[src/rtl/multi_clock_gen.sv]
// Multi-channel programmable clock generator: each channel divides clk by a
// configurable period with programmable high time and start delay.
module multi_clock_gen #(
    parameter int NUM_CH = 4,
    parameter int CNT_W  = 16,
    parameter int CH_W   = 2
) (
    input  logic              clk,
    input  logic              rst_n,
    input  logic [NUM_CH-1:0] enable,
    input  logic              cfg_we,
    input  logic [CH_W-1:0]   cfg_sel,
    input  logic [CNT_W-1:0]  cfg_period,
    input  logic [CNT_W-1:0]  cfg_high,
    input  logic [CNT_W-1:0]  cfg_phase,
    output logic [NUM_CH-1:0] clock,
    output logic [NUM_CH-1:0] running,
    output logic              cfg_err
);

    typedef enum logic [1:0] {IDLE, DELAY, RUN, DRAIN} state_t;

    logic cfg_ok;

    assign cfg_ok = cfg_we && (cfg_period != '0) && (int'(cfg_sel) < NUM_CH);

    always_ff @(posedge clk or negedge rst_n) begin
        if (!rst_n) begin
            cfg_err <= 1'b0;
        end else begin
            cfg_err <= cfg_we && !cfg_ok;
        end
    end

    for (genvar i = 0; i < NUM_CH; i++) begin : g_ch
        state_t           state, state_nx;
        logic [CNT_W-1:0] cnt, cnt_nx;
        logic [CNT_W-1:0] pend_p, pend_h, pend_d;
        logic [CNT_W-1:0] act_p, act_h, act_d;
        logic [CNT_W-1:0] eff_p, eff_h, eff_d;
        logic             active_run, wrap, load, clk_q, run_q;

        assign load       = cfg_ok && (cfg_sel == CH_W'(i));
        assign active_run = (state == RUN) || (state == DRAIN);
        assign wrap       = active_run && (cnt == act_p - CNT_W'(1));

        // Config only changes while idle or on the wrap edge, so a period is never cut short.
        always_comb begin
            eff_p    = act_p;
            eff_h    = act_h;
            eff_d    = act_d;
            state_nx = state;
            cnt_nx   = cnt;
            if (state == IDLE || wrap) begin
                eff_p = pend_p;
                eff_h = pend_h;
                eff_d = pend_d;
            end
            case (state)
                IDLE: begin
                    if (enable[i]) begin
                        if (eff_d != '0) begin
                            state_nx = DELAY;
                            cnt_nx   = CNT_W'(1);
                        end else begin
                            state_nx = RUN;
                            cnt_nx   = '0;
                        end
                    end
                end
                DELAY: begin
                    if (!enable[i]) begin
                        state_nx = IDLE;
                        cnt_nx   = '0;
                    end else if (cnt >= act_d) begin
                        state_nx = RUN;
                        cnt_nx   = '0;
                    end else begin
                        cnt_nx = cnt + CNT_W'(1);
                    end
                end
                RUN: begin
                    cnt_nx = wrap ? '0 : cnt + CNT_W'(1);
                    if (!enable[i]) begin
                        state_nx = wrap ? IDLE : DRAIN;
                    end
                end
                DRAIN: begin
                    cnt_nx = wrap ? '0 : cnt + CNT_W'(1);
                    if (enable[i]) begin
                        state_nx = RUN;
                    end else if (wrap) begin
                        state_nx = IDLE;
                    end
                end
                default: begin
                    state_nx = IDLE;
                    cnt_nx   = '0;
                end
            endcase
        end

        always_ff @(posedge clk or negedge rst_n) begin
            if (!rst_n) begin
                state  <= IDLE;
                cnt    <= '0;
                clk_q  <= 1'b0;
                run_q  <= 1'b0;
                pend_p <= CNT_W'(2);
                pend_h <= CNT_W'(1);
                pend_d <= '0;
                act_p  <= CNT_W'(2);
                act_h  <= CNT_W'(1);
                act_d  <= '0;
            end else begin
                state <= state_nx;
                cnt   <= cnt_nx;
                act_p <= eff_p;
                act_h <= eff_h;
                act_d <= eff_d;
                // Outputs lag the counter by one cycle so clock is a clean register.
                clk_q <= active_run && (cnt < act_h);
                run_q <= (state != IDLE);
                if (load) begin
                    pend_p <= cfg_period;
                    pend_h <= cfg_high;
                    pend_d <= cfg_phase;
                end
            end
        end

        assign clock[i]   = clk_q;
        assign running[i] = run_q;
    end

endmodule
[config.mk]
export PLATFORM = ihp-sg13g2
export DESIGN_NAME = multi_clock_gen
export DESIGN_NICKNAME = d
export VERILOG_FILES = /design/src/rtl/multi_clock_gen.sv
export SDC_FILE = /design/constraint.sdc
export NUM_CORES = 1
export LEC_CHECK = 0
export BUFFER_PORTS_ARGS = -buffer_cell sg13g2_buf_2
export CORE_MARGIN = 22
export CORE_UTILIZATION = 50
export CTS_CLUSTER_DIAMETER = 40
export DETAILED_ROUTE_END_ITERATION = 8
export GPL_TIMING_DRIVEN = 0
export MAX_ROUTING_LAYER = Metal4
export PLACE_DENSITY = 0.69
export SLEW_MARGIN = 15
export SYNTH_ARGS = -nofsm -noshare
export SYNTH_HDL_FRONTEND = slang
export SYNTH_SLANG_ARGS = --single-unit
[constraint.sdc]
create_clock -name clk -period 5 [get_ports clk]
set_clock_uncertainty 0.2 [all_clocks]
set_input_delay 1 -clock clk [delete_from_list [all_inputs] [get_ports clk]]
set_output_delay 1 -clock clk [all_outputs]
set_load 0.005 [all_outputs]
== Yosys cells after proc, flatten, opt, wreduce, memory -nomap -nowiden ==
Cells that the tools add are included.
Storage, ports and cells
  memory bits (read-only): 0
  flip-flop bits (word level): 465
  memory bits (writable): 0
  word-level logic and storage cells: 201
  memories kept: 0
  output and inout port bits: 9
  latch bits: 0
  input bits: 57
Cells by class
  equal/unequal tests: 35
  multipliers: 0
  divide/modulo/power cells: 0
  multiplexer cells: 64
  reductions and logical operators: 45
  $lt $le $gt $ge: 8
  bitwise gates (word level): 0
  shift operators: 0
  $add $sub $neg: 8
Operators with widths (number)
  2-to-1 mux 16 bit: 20
  one-hot mux 16 bit (3 select lines): 4
  nonzero test 16 bit: 5
  adder 16 x 1 -> 16 bit (second input constant): 4
  == test 16 bit: 4
  >= comparator 16 bit: 4
  less-than comparator 16 bit: 4
  2-to-1 mux 2 bit: 32
  subtractor 16 x 1 -> 16 bit (second input constant): 4
  one-hot mux 2 bit (4 select lines): 4
  != test 3 bit (second input constant): 8
  == test 2 bit (second input constant): 10
  != test 2 bit (second input constant): 8
  AND reduction 4 bit: 4
  logical AND 1 bit: 14
  == test 2 x 1 -> 1 bit (second input constant): 5
  zero test 2 bit: 5
  logical OR 1 bit: 8
  nonzero test 2 bit: 4
  OR reduction 2 bit: 4
  2-to-1 mux 1 bit: 4
  zero test 1 bit: 1

== Depth between registers and ports, before layout ==
Gate-level depths: netlist of the first run.
  depth after elaboration: 9
  gate-level depth with buffers: 17

== Worst setup path after synthesis of the first run ==
Ideal clock, no wire load.
  path kind: input -> register
  start: input enable[3]
  end: register g_ch[3].cnt[15]
  stages on the path: 16
  library setup time: 117 ps
  setup slack: 2114 ps
  required time: 4683 ps
  arrival: 2569 ps
  path buffers: 7
  cells stage by stage: buf_8 -> or3_2 -> buf_8 -> and4_1 -> buf_2 -> and4_1 -> buf_4 -> and4_1 -> buf_8 -> and3_1 -> buf_2 -> and3_1 -> buf_2 -> nand3_1 -> xnor2_1 -> and2_1
On the way
  word-level cells in the longest chain between the ends: 2
RTL lines
  start: declaration: line 10  | input logic [NUM_CH-1:0] enable,
  2-to-1 mux 16 bit: line 72  | if (!enable[i]) begin
  one-hot mux 16 bit (3 select lines): line 59  | case (state)
  end signal: assignment: line 117  | cnt <= cnt_nx;
  end: declaration: line 37  | logic [CNT_W-1:0] cnt, cnt_nx;
Parallel ways exist; a longest one is shown, timed or not.
A chain may end at the register's enable or synchronous reset.

== Final worst setup path of the first run ==
  start: input cfg_period[3]
  end: register g_ch[0].pend_p[8]
On the way
  word-level cells in the longest chain between the ends: 3
RTL lines
  start: declaration: line 13  | input logic [CNT_W-1:0] cfg_period,
  nonzero test 16 bit: line 25  | assign cfg_ok = cfg_we && (cfg_period != '0) && (int'(cfg_sel) < NUM_CH);
  logical AND 1 bit: line 25
  logical AND 1 bit: line 43  | assign load = cfg_ok && (cfg_sel == CH_W'(i));
  end signal: assignment: line 125  | pend_p <= cfg_period;
  end: declaration: line 38  | logic [CNT_W-1:0] pend_p, pend_h, pend_d;
No other way between the ends.

==> impl_metrics.sql, run 1 <==
INSERT INTO impl_metrics (metric_group, metric, value, unit) VALUES
('logic_synthesis', 'yosys_warnings', '1', ''),
('sta', 'unrepaired_setup_endpoints_after_global_routing', 'false', ''),
('routing', 'metal3WireLength', '37.43', 'mm'),
('clock_tree', 'numClockSinks', '465', ''),
('routing', 'route.final.wire_length', '85.61', 'mm'),
('logic_synthesis', 'postSynth.topFlopCell', 'dfrbpq_1', ''),
('routing', 'drt_iter0_markers', '931', ''),
('sta', 'tightestPinTransition', '327.4', 'ps'),
('status', 'violations', 'fanout limit', ''),
('worst_hold_path', 'min_from', 'g_ch[0].pend_h[9]', ''),
('logic_synthesis', 'synthesis.area_per_instance', '19.99', 'µm²'),
('global_route', 'global_route_wire_length_before_repair', '127.1', 'mm'),
('logic_synthesis', 'synth_seq_cells', '465', ''),
('run', 'drv.max_cap_violation_count', '0', ''),
('logic_synthesis', 'synthesis.area', '0.04227', 'mm²'),
('logic_synthesis', 'postSynthCellCount', '2114', ''),
('clock_tree', 'clock_tree.htree_level_count', '4', ''),
('power', 'report.power.total', '15320', 'µW'),
('worst_setup_path', 'cp_data_arrival_time', '2800', 'ps'),
('global_route', 'grt_max_degree', '17', ''),
('sta', 'max-slew-margin-rel', '86.94', '%'),
('floorplan', 'std_cell_rows', '76', ''),
('sta', 'minimum_period_implied_by_the_final_worst_setup_slack', '2804', 'ps'),
('sta', 'finalSetupViolations', '0', ''),
('power', 'fraction_of_power_spent_switching_nets', '22.21', '%'),
('clock_tree', 'clock_tree.buffer_depth', '3', ''),
('clock_tree', 'clock_pin_slew_reported_for_the_worst_setup_and_hold_paths_after_clock_tree_synthesis', '20', 'ps'),
('power', 'leakage', '2.549', 'µW'),
('power', 'power.ir.vdd_worst', '5.686', 'mV'),
('floorplan', 'start_util', '50.67', '%'),
('clock_tree', 'tritoncts.num_buffers', '106', ''),
('floorplan', 'num_io_pins', '66', ''),
('floorplan', 'die_w', '334.8', 'µm'),
('worst_hold_path', 'min-delay-path-class', 'flop to flop', ''),
('routing', 'drt.antenna.violating_nets', '0', ''),
('floorplan', 'tapcell.inserted', '0', ''),
('clock_tree', 'postCtsResizedCells', '0', ''),
('final_layout', 'diodes', '0', ''),
('placement', 'numPortBuffers', '46', ''),
('sta', 'pins_over_their_fanout_limit', '1', ''),
('floorplan', 'floorplan.die.height', '334.8', 'µm'),
('floorplan', 'core_area', '0.08343', 'mm²'),
('power', 'power.switching', '3403', 'µW'),
('worst_hold_path', 'holdPathStages', '2', ''),
('worst_setup_path', 'ff2ff_setup_slack', '2230', 'ps'),
('worst_setup_path', 'worstSetupStartpointType', 'input port', ''),
('worst_setup_path', 'critical_path.startpoint', 'cfg_period[3]', ''),
('clock_tree', 'ctsRootBufferMaster', 'buf_16', ''),
('status', 'status', 'finished with violations', ''),
('power', 'internal_power', '11910', 'µW'),
('placement', 'global_placer_s_final_weighted_congestion', '0.5967', ''),
('final_layout', 'layout.cells.most_common_list', '465 x dfrbpq_1, 367 x mux2_1, 256 x buf_1', ''),
('final_layout', 'final_common_cell', 'dfrbpq_1', ''),
('power', 'share_clk_of_total_power', '34.1', '%'),
('placement', 'place_area', '0.04376', 'mm²'),
('worst_hold_path', 'hold-path-endpoint', 'g_ch[0].act_h[9]', ''),
('worst_setup_path', 'cp_max_fo', '8', ''),
('routing', 'routed_via_density', '6.581', ''),
('worst_setup_path', 'worst_r2r_endpoint', 'g_ch[0].act_d[2]', ''),
('final_layout', 'syn_to_final_growth', '18.08', '%'),
('sta', 'post_layout_worst_setup_margin', '2196', 'ps'),
('final_layout', 'layout.area.seq', '0.02278', 'mm²'),
('clock_tree', 'cts_hold_buf', '0', ''),
('routing', 'drt_first_pass_iters', '5', ''),
('logic_synthesis', 'seq_area_frac_synth', '53.89', '%'),
('worst_setup_path', 'crit_path_end_kind', 'flop', ''),
('sta', 'finalHoldViolations', '0', ''),
('routing', 'route.vias.total', '16360', ''),
('final_layout', 'post-route-cell-area', '0.04991', 'mm²'),
('sta', 'final.setup.tns', '0', 'ps'),
('sta', 'post-route-period-util', '56.08', '%');
## cell type report
| type | count | area share, % |
|---|---|---|
| clock inverters | 42 | 0.6616 |
| clock buffers | 136 | 11.66 |
| plain buffers | 214 | 4.904 |
| flip-flops and latches | 465 | 45.64 |
| inverters | 85 | 0.9270 |
| multi-input cells | 1350 | 33.22 |
| repair buffers | 194 | 2.988 |
## worst max-delay path: stages
cell,delay (ps)
buf_1,220
nor4_1,230
nand4_1,170
and2_1,150
nor2b_1,120
nand2b_1,60
buf_1,160
buf_1,180
buf_1,280
mux2_1,220
## state kept, by name, summed over array words and instances, names as in the netlist
name	flops
g_ch.pend_p	64
cfg_err	1
g_ch.act_h	64
g_ch.pend_d	64
g_ch.act_d	64
g_ch.clk_q	4
g_ch.cnt	64
g_ch.state	8
g_ch.act_p	64
g_ch.pend_h	64
g_ch.run_q	4
## worst max-delay path by stage
| stage | to | cells past startpoint |
|---|---|---|
| after floorplan | g_ch[3].cnt[15] | 16 |
| after global placement | g_ch[1].pend_d[5] | 1 |
| after detailed placement | g_ch[2].pend_d[10] | 10 |
| after CTS | g_ch[0].act_d[0] | 15 |
| after global routing | g_ch[0].act_d[0] | 15 |
| final | g_ch[0].pend_p[8] | 10 |
## cell families after synthesis
group                     count (synthesis)  synth area share (%)
and+or+nand+nor                         650                 14.17
DFF                                     465                 53.89
muxes                                   367                 15.75
buffers and inverters                   299                 6.885
AOI/OAI and AO/OA                       204                 4.866
xor gates and xnor gates                129                 4.430
## per-layer routing
metal / vias up / track usage, % / part of all wire, %
Metal3: 443 / 15.57 / 44
Metal4: 0 / 0.4818 / 3.5
Metal2: 7630 / 24.45 / 53
Metal5: - / - / 0
Metal1: 8287 / - / -
## metrics by stage
step	util, %	std cells
CTS	59.83	2486
global route	59.83	2486
global placement	51.17	2160
floorplan	-	2114
finish	59.83	2486
detailed placement	52.45	2308
## power by group through the flow
| stage | clock network, µW | registers (µW) | logic, µW |
|---|---|---|---|
| after floorplan | 0 | 6890 | 2370 |
| after global placement | 0 | 7170 | 2820 |
| after detailed placement | 0 | 7080 | 2990 |
| after CTS | 5230 | 7060 | 3020 |
| after global routing | 5390 | 7150 | 3320 |
| final | 5230 | 7050 | 3040 |
## synthesized netlist by cell type, types with 10 or more instances
cell type / count / share of area, %
nand3_1: 48 / 1.0
buf_2: 47 / 1.0
and4_1: 12 / 0.41
or2_1: 10 / 0.21
and2_1: 35 / 0.75
nand2_1: 106 / 1.8
buf_4: 29 / 1.0
a21oi_1: 46 / 0.99
a22oi_1: 24 / 0.62
nor2b_1: 54 / 1.2
nor3_1: 42 / 0.90
buf_8: 25 / 1.4
xor2_1: 46 / 1.6
nand3b_1: 16 / 0.48
nand2b_1: 85 / 1.8
xnor2_1: 83 / 2.9
o21ai_1: 101 / 2.2
dfrbpq_1: 465 / 54
nor2_2: 16 / 0.41
a221oi_1: 23 / 0.79
nor2_1: 106 / 1.8
mux2_1: 367 / 16
inv_1: 85 / 1.1
buf_1: 108 / 1.9
nor4_1: 39 / 1.0
nand4_1: 53 / 1.4
Power figures use the tool's default switching activity.
==> run 2: changes to the inputs <==
- ABC_AREA: unset -> 1
- PLACE_DENSITY: 0.69 -> 0.72
- clock period: 5 -> 2.5 ns (I/O delays scaled with it)
==> impl_metrics.sql, run 2 <==
INSERT INTO impl_metrics (metric_group, metric, value, unit) VALUES
('status', 'status', 'finished with violations', ''),
('status', 'violations', 'fanout limit, setup timing', ''),
('worst_hold_path', 'min-delay-path-class', 'flop to flop', ''),
('clock_tree', 'ctsRootBufferMaster', 'buf_16', ''),
('logic_synthesis', 'synthesis.area', '0.04153', 'mm²'),
('logic_synthesis', 'netlist.top_cell.by_area', 'dfrbpq_1', ''),
('placement', 'numPortBuffers', '62', ''),
('clock_tree', 'numClockSinks', '465', ''),
('worst_setup_path', 'critical_path_type', 'flop to flop', ''),
('logic_synthesis', 'yosysTopAreaCellShare', '54.85', '%'),
('floorplan', 'start_util', '50.20', '%'),
('final_layout', 'final_common_cell', 'dfrbpq_1', ''),
('floorplan', 'std_cell_rows', '76', ''),
('power', 'power.switching', '8761', 'µW'),
('sta', 'post-route-period-util', '116.1', '%'),
('global_route', 'antenna_found_initial', '0', ''),
('final_layout', 'fin_nets', '3215', ''),
('sta', 'max-slew-margin-rel', '85.50', '%'),
('worst_setup_path', 'cp_max_fo', '8', ''),
('placement', 'global_placer_s_final_weighted_congestion', '0.5798', ''),
('logic_synthesis', 'postSynth.topFlopCell', 'dfrbpq_1', ''),
('power', 'share_clk_of_total_power', '31.5', '%'),
('run', 'drv.max_cap_violation_count', '0', ''),
('worst_setup_path', 'crit_path_end_kind', 'flop', ''),
('power', 'power.share.sequential', '40.3', '%'),
('power', 'power.ir.vdd_worst', '21.00', 'mV'),
('global_route', 'global_route_wire_length_before_repair', '153.5', 'mm'),
('worst_setup_path', 'crit_top_cell', 'nand2_1', ''),
('sta', 'pins_over_their_fanout_limit', '1', ''),
('worst_setup_path', 'cpPeakStageDelay', '220', 'ps'),
('worst_hold_path', 'holdPathStages', '2', ''),
('routing', 'drt_first_pass_iters', '5', ''),
('final_layout', 'layout.cells.most_common_list', '456 x dfrbpq_1, 444 x nand2_1, 376 x o21ai_1', ''),
('logic_synthesis', 'seq_area_frac_synth', '54.85', '%'),
('power', 'power_density', '621.3', 'mW/mm²'),
('sta', 'final_max_slew_viol_count', '0', ''),
('sta', 'tightestPinTransition', '363.5', 'ps'),
('global_route', 'overflow', '0', ''),
('logic_synthesis', 'post_synth_num_cell_types', '33', ''),
('worst_setup_path', 'cp_data_arrival_time', '2900', 'ps'),
('power', 'fraction_of_power_spent_switching_nets', '25.88', '%'),
('routing', 'drt.antenna.violating_nets', '0', ''),
('routing', 'drt_iter0_markers', '2024', ''),
('worst_setup_path', 'ff2ff_setup_slack', '-400', 'ps'),
('floorplan', 'tapcell.inserted', '0', ''),
('logic_synthesis', 'ys_top_cells_by_count', '619 x nand2_1, 465 x dfrbpq_1, 376 x o21ai_1', ''),
('sta', 'final.setup.tns', '-24390', 'ps'),
('routing', 'routed_via_density', '6.796', ''),
('logic_synthesis', 'synth_top_cells_by_area', 'dfrbpq_1 55%, nand2_1 11%, o21ai_1 8.2%, inv_1 3.8%, nor2_1 3.3%', ''),
('final_layout', 'syn_to_final_growth', '31.17', '%'),
('worst_setup_path', 'worst_ep_required_time', '2500', 'ps'),
('worst_setup_path', 'worstSetupStartpointType', 'flop', ''),
('worst_setup_path', 'cpMaxStageDelayCell', 'dfrbpq_2', ''),
('global_route', 'grt_max_degree', '17', ''),
('logic_synthesis', 'yosys_warnings', '1', ''),
('clock_tree', 'clk_latency', '330', 'ps'),
('routing', 'avgRoutedWirePerCell', '34.14', 'µm'),
('global_route', 'via_count_of_the_first_global_routing_pass', '20860', ''),
('final_layout', 'diodes', '0', ''),
('floorplan', 'core_area', '0.08274', 'mm²'),
('clock_tree', 'clock_tree.buffer_depth', '3', ''),
('floorplan', 'floorplan.die.height', '332.2', 'µm'),
('logic_synthesis', 'synthesis.area_per_instance', '15.49', 'µm²'),
('final_layout', 'post_route_cells_drive_above_1_share', '20.88', '%'),
('sta', 'max_freq', '344.5', 'MHz'),
('logic_synthesis', 'synthMostInstantiatedCell', 'nand2_1', ''),
('clock_tree', 'cts_tree', 'done', ''),
('sta', 'finalHoldViolations', '0', ''),
('worst_setup_path', 'r2r.worst_path.cells', '29', ''),
('power', 'leakage', '2.321', 'µW'),
('sta', 'unrepaired_setup_endpoints_after_global_routing', 'true', ''),
('routing', 'route.vias.total', '21970', ''),
('clock_tree', 'clock_tree.htree_level_count', '4', ''),
('logic_synthesis', 'synth_seq_cells', '465', ''),
('logic_synthesis', 'postSynthCellCount', '2682', ''),
('sta', 'post_layout_worst_setup_margin', '-403.1', 'ps'),
('power', 'internal_power', '25080', 'µW'),
('routing', 'drc', '0', ''),
('global_route', 'grtUsageTotal', '16.37', '%'),
('placement', 'dpl_hpwl', '70.36', 'mm'),
('sta', 'worst_hold_slack', '85.28', 'ps'),
('floorplan', 'num_io_pins', '66', ''),
('floorplan', 'dieArea', '0.1104', 'mm²'),
('clock_tree', 'clock_pin_slew_reported_for_the_worst_setup_and_hold_paths_after_clock_tree_synthesis', '30', 'ps'),
('clock_tree', 'tritoncts.num_buffers', '112', ''),
('power', 'combinationalPowerShare', '28.2', '%'),
('sta', 'minimum_period_implied_by_the_final_worst_setup_slack', '2903', 'ps'),
('logic_synthesis', 'synth_nets', '2739', ''),
('floorplan', 'die_w', '332.2', 'µm'),
('sta', 'finalSetupViolations', '163', ''),
('routing', 'route.final.wire_length', '110.3', 'mm');
run 2: path summary, 6_finish.rpt:
| kind | to | startpoint |
|---|---|---|
| min in group asynchronous | g_ch[3].run_q | rst_n |
| max | g_ch[2].state[1] | g_ch[2].act_p[1] |
| max in group asynchronous | g_ch[2].act_p[3] | rst_n |
| max reg2reg | g_ch[2].state[1] | g_ch[2].act_p[1] |
| min reg2reg | g_ch[1].act_p[14] | g_ch[1].pend_p[14] |
| min | g_ch[1].act_p[14] | g_ch[1].pend_p[14] |
run 2: timing repair:
action | 4_1_cts | 5_1_grt
hold buffers | 0 | 0
gates resized for setup | 322 | 241
setup endpoints to repair | 244 | 283
pin swaps | 77 | 94
setup buffers | 98 | 66
run 2: layer usage:
layer   wire, µm  part of all wire (%)  up-vias  global-route usage [%]
Metal1         -                     -    10080                       -
Metal2     56000                    51    10540                   30.03
Metal3     43850                    40     1347                   17.41
Metal4     10490                   9.5        0                   1.391
Metal5         0                     0        -                       -
run 2: logic make-up (layout without fill, tap and decap cells):
logic type | after synthesis | in the layout | synth area share (%)
flip-flops | 465 | 465 | 54.85
buffers and inverters | 493 | 1043 | 8.371
AND/OR/NAND/NOR | 1102 | 1102 | 21.00
XOR/XNOR | 86 | 86 | 3.006
multiplexers | 19 | 19 | 0.8301
AO/OA/AOI/OAI | 517 | 517 | 11.94
run 2: metrics by stage:
step	total power (µW)	setup slack [ps]	util (%)	std cells	instance area, µm²
after detailed placement	19350	-807.4	52.39	2917	43350
after global placement	19050	-4062	50.88	2744	42090
final	33850	-403.1	65.84	3232	54480
after global routing	34830	-539.2	65.84	3232	54480
after floorplan	17500	66.58	-	2682	41530
after CTS	31690	-238.1	63.27	3195	52350
run 2: worst max-delay path: cells and delay by family, from the launching register on:
| family | cells | cell delay [ps] |
|---|---|---|
| AND/OR/NAND/NOR | 22 | 1810 |
| buffers and inverters | 6 | 460 |
| flip-flops | 1 | 220 |
| AO/OA/AOI/OAI | 1 | 90 |
run 2: power by group through the flow:
stage               Clock (µW)  Sequential, µW  Combinational, µW
finish                   10700           13600               9550
global route             11000           13700              10200
detailed placement           0           13500               5830
CTS                      10600           13500               7630
floorplan                    0           13300               4220
global placement             0           13700               5360
run 2: cell type report:
class / count / area, µm²
clock inverters: 48 / 335.7
flip-flops and latches: 465 / 22800
plain buffers: 183 / 2459
inverters: 300 / 1709
fillers: 3602 / 28260
multi-input cells: 1724 / 16130
clock buffers: 140 / 5893
repair buffers: 372 / 5149
==> run 3: changes to the inputs <==
- REMOVE_ABC_BUFFERS: unset -> 1
==> impl_metrics.sql, run 3 (synthesis gave the netlist of run 2 again) <==
INSERT INTO impl_metrics (metric_group, metric, value, unit) VALUES
('status', 'status', 'finished with violations', ''),
('status', 'violations', 'fanout limit, setup timing', ''),
('final_layout', 'fin_nets', '3096', ''),
('clock_tree', 'ctsRootBufferMaster', 'buf_16', ''),
('routing', 'drt.antenna.violating_nets', '0', ''),
('floorplan', 'core_area', '0.08274', 'mm²'),
('floorplan', 'start_util', '50.20', '%'),
('placement', 'numPortBuffers', '65', ''),
('sta', 'post-route-period-util', '124.9', '%'),
('sta', 'max_freq', '320.1', 'MHz'),
('global_route', 'grtUsageTotal', '15.42', '%'),
('sta', 'max-slew-margin-rel', '83.25', '%'),
('routing', 'route.vias.total', '21160', ''),
('placement', 'global_placer_s_final_weighted_congestion', '0.5786', ''),
('floorplan', 'die_w', '332.2', 'µm'),
('final_layout', 'post_route_cells_drive_above_1_share', '20.65', '%'),
('clock_tree', 'numClockSinks', '465', ''),
('sta', 'final_max_slew_viol_count', '0', ''),
('run', 'drv.max_cap_violation_count', '0', ''),
('floorplan', 'std_cell_rows', '76', ''),
('sta', 'pins_over_their_fanout_limit', '1', ''),
('floorplan', 'num_io_pins', '66', ''),
('power', 'report.power.total', '32630', 'µW'),
('sta', 'finalSetupViolations', '182', ''),
('final_layout', 'filler_cell_count', '3627', ''),
('sta', 'post_layout_worst_setup_margin', '-623.6', 'ps'),
('placement', 'dpl_hpwl', '63.78', 'mm'),
('sta', 'worst_hold_slack', '82.30', 'ps'),
('clock_tree', 'clock_tree.buffer_depth', '3', ''),
('clock_tree', 'cts_tree', 'done', ''),
('worst_setup_path', 'critical_path_type', 'flop to flop', ''),
('power', 'leakage', '2.405', 'µW'),
('sta', 'minimum_period_implied_by_the_final_worst_setup_slack', '3124', 'ps'),
('worst_setup_path', 'crit_path_end_kind', 'flop', ''),
('routing', 'drt_first_pass_iters', '5', ''),
('floorplan', 'dieArea', '0.1104', 'mm²'),
('worst_setup_path', 'cp_max_fo', '7', ''),
('floorplan', 'tapcell.inserted', '0', ''),
('final_layout', 'syn_to_final_growth', '27.09', '%'),
('clock_tree', 'clk_latency', '330', 'ps'),
('power', 'power.ir.vdd_worst', '9.684', 'mV'),
('global_route', 'antenna_found_initial', '0', ''),
('sta', 'unrepaired_setup_endpoints_after_global_routing', 'true', ''),
('worst_setup_path', 'worstSetupStartpointType', 'flop', ''),
('global_route', 'global_route_wire_length_before_repair', '144.8', 'mm'),
('floorplan', 'floorplan.die.height', '332.2', 'µm'),
('worst_hold_path', 'min-delay-path-class', 'flop to flop', ''),
('global_route', 'via_count_of_the_first_global_routing_pass', '19580', ''),
('sta', 'tightestPinTransition', '419.9', 'ps'),
('final_layout', 'final_common_cell', 'nand2_1', ''),
('routing', 'drc', '0', ''),
('routing', 'route.final.wire_length', '102.9', 'mm'),
('power', 'power_density', '618.2', 'mW/mm²'),
('global_route', 'grt_max_degree', '17', ''),
('worst_setup_path', 'worst_ep_required_time', '2500', 'ps'),
('global_route', 'overflow', '0', ''),
('final_layout', 'layout.cells.most_common_list', '459 x nand2_1, 456 x dfrbpq_1, 376 x o21ai_1', ''),
('sta', 'finalHoldViolations', '0', ''),
('routing', 'drt_iter0_markers', '1933', ''),
('clock_tree', 'tritoncts.num_buffers', '100', ''),
('final_layout', 'multi_input_comb_area', '0.01606', 'mm²'),
('worst_setup_path', 'cp_data_arrival_time', '3130', 'ps'),
('final_layout', 'layout.area.seq', '0.02280', 'mm²'),
('clock_tree', 'clock_tree.htree_level_count', '4', ''),
('routing', 'routed_via_density', '6.815', ''),
('clock_tree', 'clock_pin_slew_reported_for_the_worst_setup_and_hold_paths_after_clock_tree_synthesis', '20', 'ps'),
('routing', 'avgRoutedWirePerCell', '33.13', 'µm'),
('worst_setup_path', 'cpPeakStageDelay', '200', 'ps'),
('worst_setup_path', 'cpMaxStageDelayCell', 'dfrbpq_2', '');
==> run 3: cell count changes in the layout (fill, tap and decap cells not counted), moves of 6 or more <==
cell and change:
buf_8 +9, nand2_2 -15, buf_16 -23, buf_1 -104, inv_2 -11, inv_1 -6
nand2_1 +15
==> run 3: metal layers <==
layer | global-route usage [%] | vias up | routed length (µm)
Metal1 | - | 9850 | -
Metal2 | 29.90 | 10130 | 53990
Metal3 | 15.43 | 1185 | 39690
Metal4 | 0.9108 | 0 | 9182
Metal5 | - | - | 0
==> run 3: critical path: cells and delay by family, from the launching register on <==
kind | cells | cell delay, ps
and+or+nand+nor | 16 | 1650
DFF | 1 | 200
AOI/OAI and AO/OA | 1 | 60
buffers and inverters | 8 | 640
xor gates and xnor gates | 2 | 240
==> run 3: power by group <==
part | total [µW] | switching, µW | internal [µW]
Combinational | 8640 | 4400 | 4240
Sequential | 13700 | 911 | 12800
Clock | 10300 | 2960 | 7340
==> run 3: path summary, 6_finish.rpt <==
| kind | from | slack [ps] | depth (start not counted) | to |
|---|---|---|---|---|
| worst max-delay path | g_ch[0].act_p[1] | -620 | 27 | g_ch[0].cnt[0] |
| worst min-delay path | g_ch[3].pend_h[1] | 80 | 2 | g_ch[3].act_h[1] |
| worst max register to register | g_ch[0].act_p[1] | -620 | 27 | g_ch[0].cnt[0] |
| worst min register to register | g_ch[3].pend_h[1] | 80 | 2 | g_ch[3].act_h[1] |
| max in group asynchronous | rst_n | 630 | 6 | g_ch[3].pend_p[10] |
| min in group asynchronous | rst_n | 600 | 3 | g_ch[2].pend_p[4] |
==> run 3: layout make-up <==
| cell class | count | area share [%] |
|---|---|---|
| clock inverters | 33 | 0.4709 |
| clock buffers | 134 | 10.81 |
| repair buffers | 448 | 11.87 |
| diodes | 1 | 0.01031 |
| inverters | 300 | 3.217 |
| flip-flops and latches | 465 | 43.19 |
| multi-input cells | 1724 | 30.43 |
==> run 3: per-stage QoR <==
stage	setup TNS (ps)	worst slack (ps)	std cells	util, %	area [µm²]
6_report	-34760	-623.6	3105	63.80	52780
2_1_floorplan	-197360	-694.1	2489	-	39720
3_5_place_dp	-152030	-1169	2787	50.76	42000
4_1_cts	-7154	-383.2	3044	61.66	51010
3_3_place_gp	-2434650	-4045	2554	48.71	40310
5_1_grt	-77640	-837.8	3104	63.79	52780
==> run 3: timing repair <==
action / 4_1_cts / 5_1_grt
pin swaps: 56 / 82
setup buffers: 99 / 77
setup endpoints to repair: 264 / 268
hold buffers: 0 / 0
gates resized for setup: 360 / 225
cloned: 0 / 0
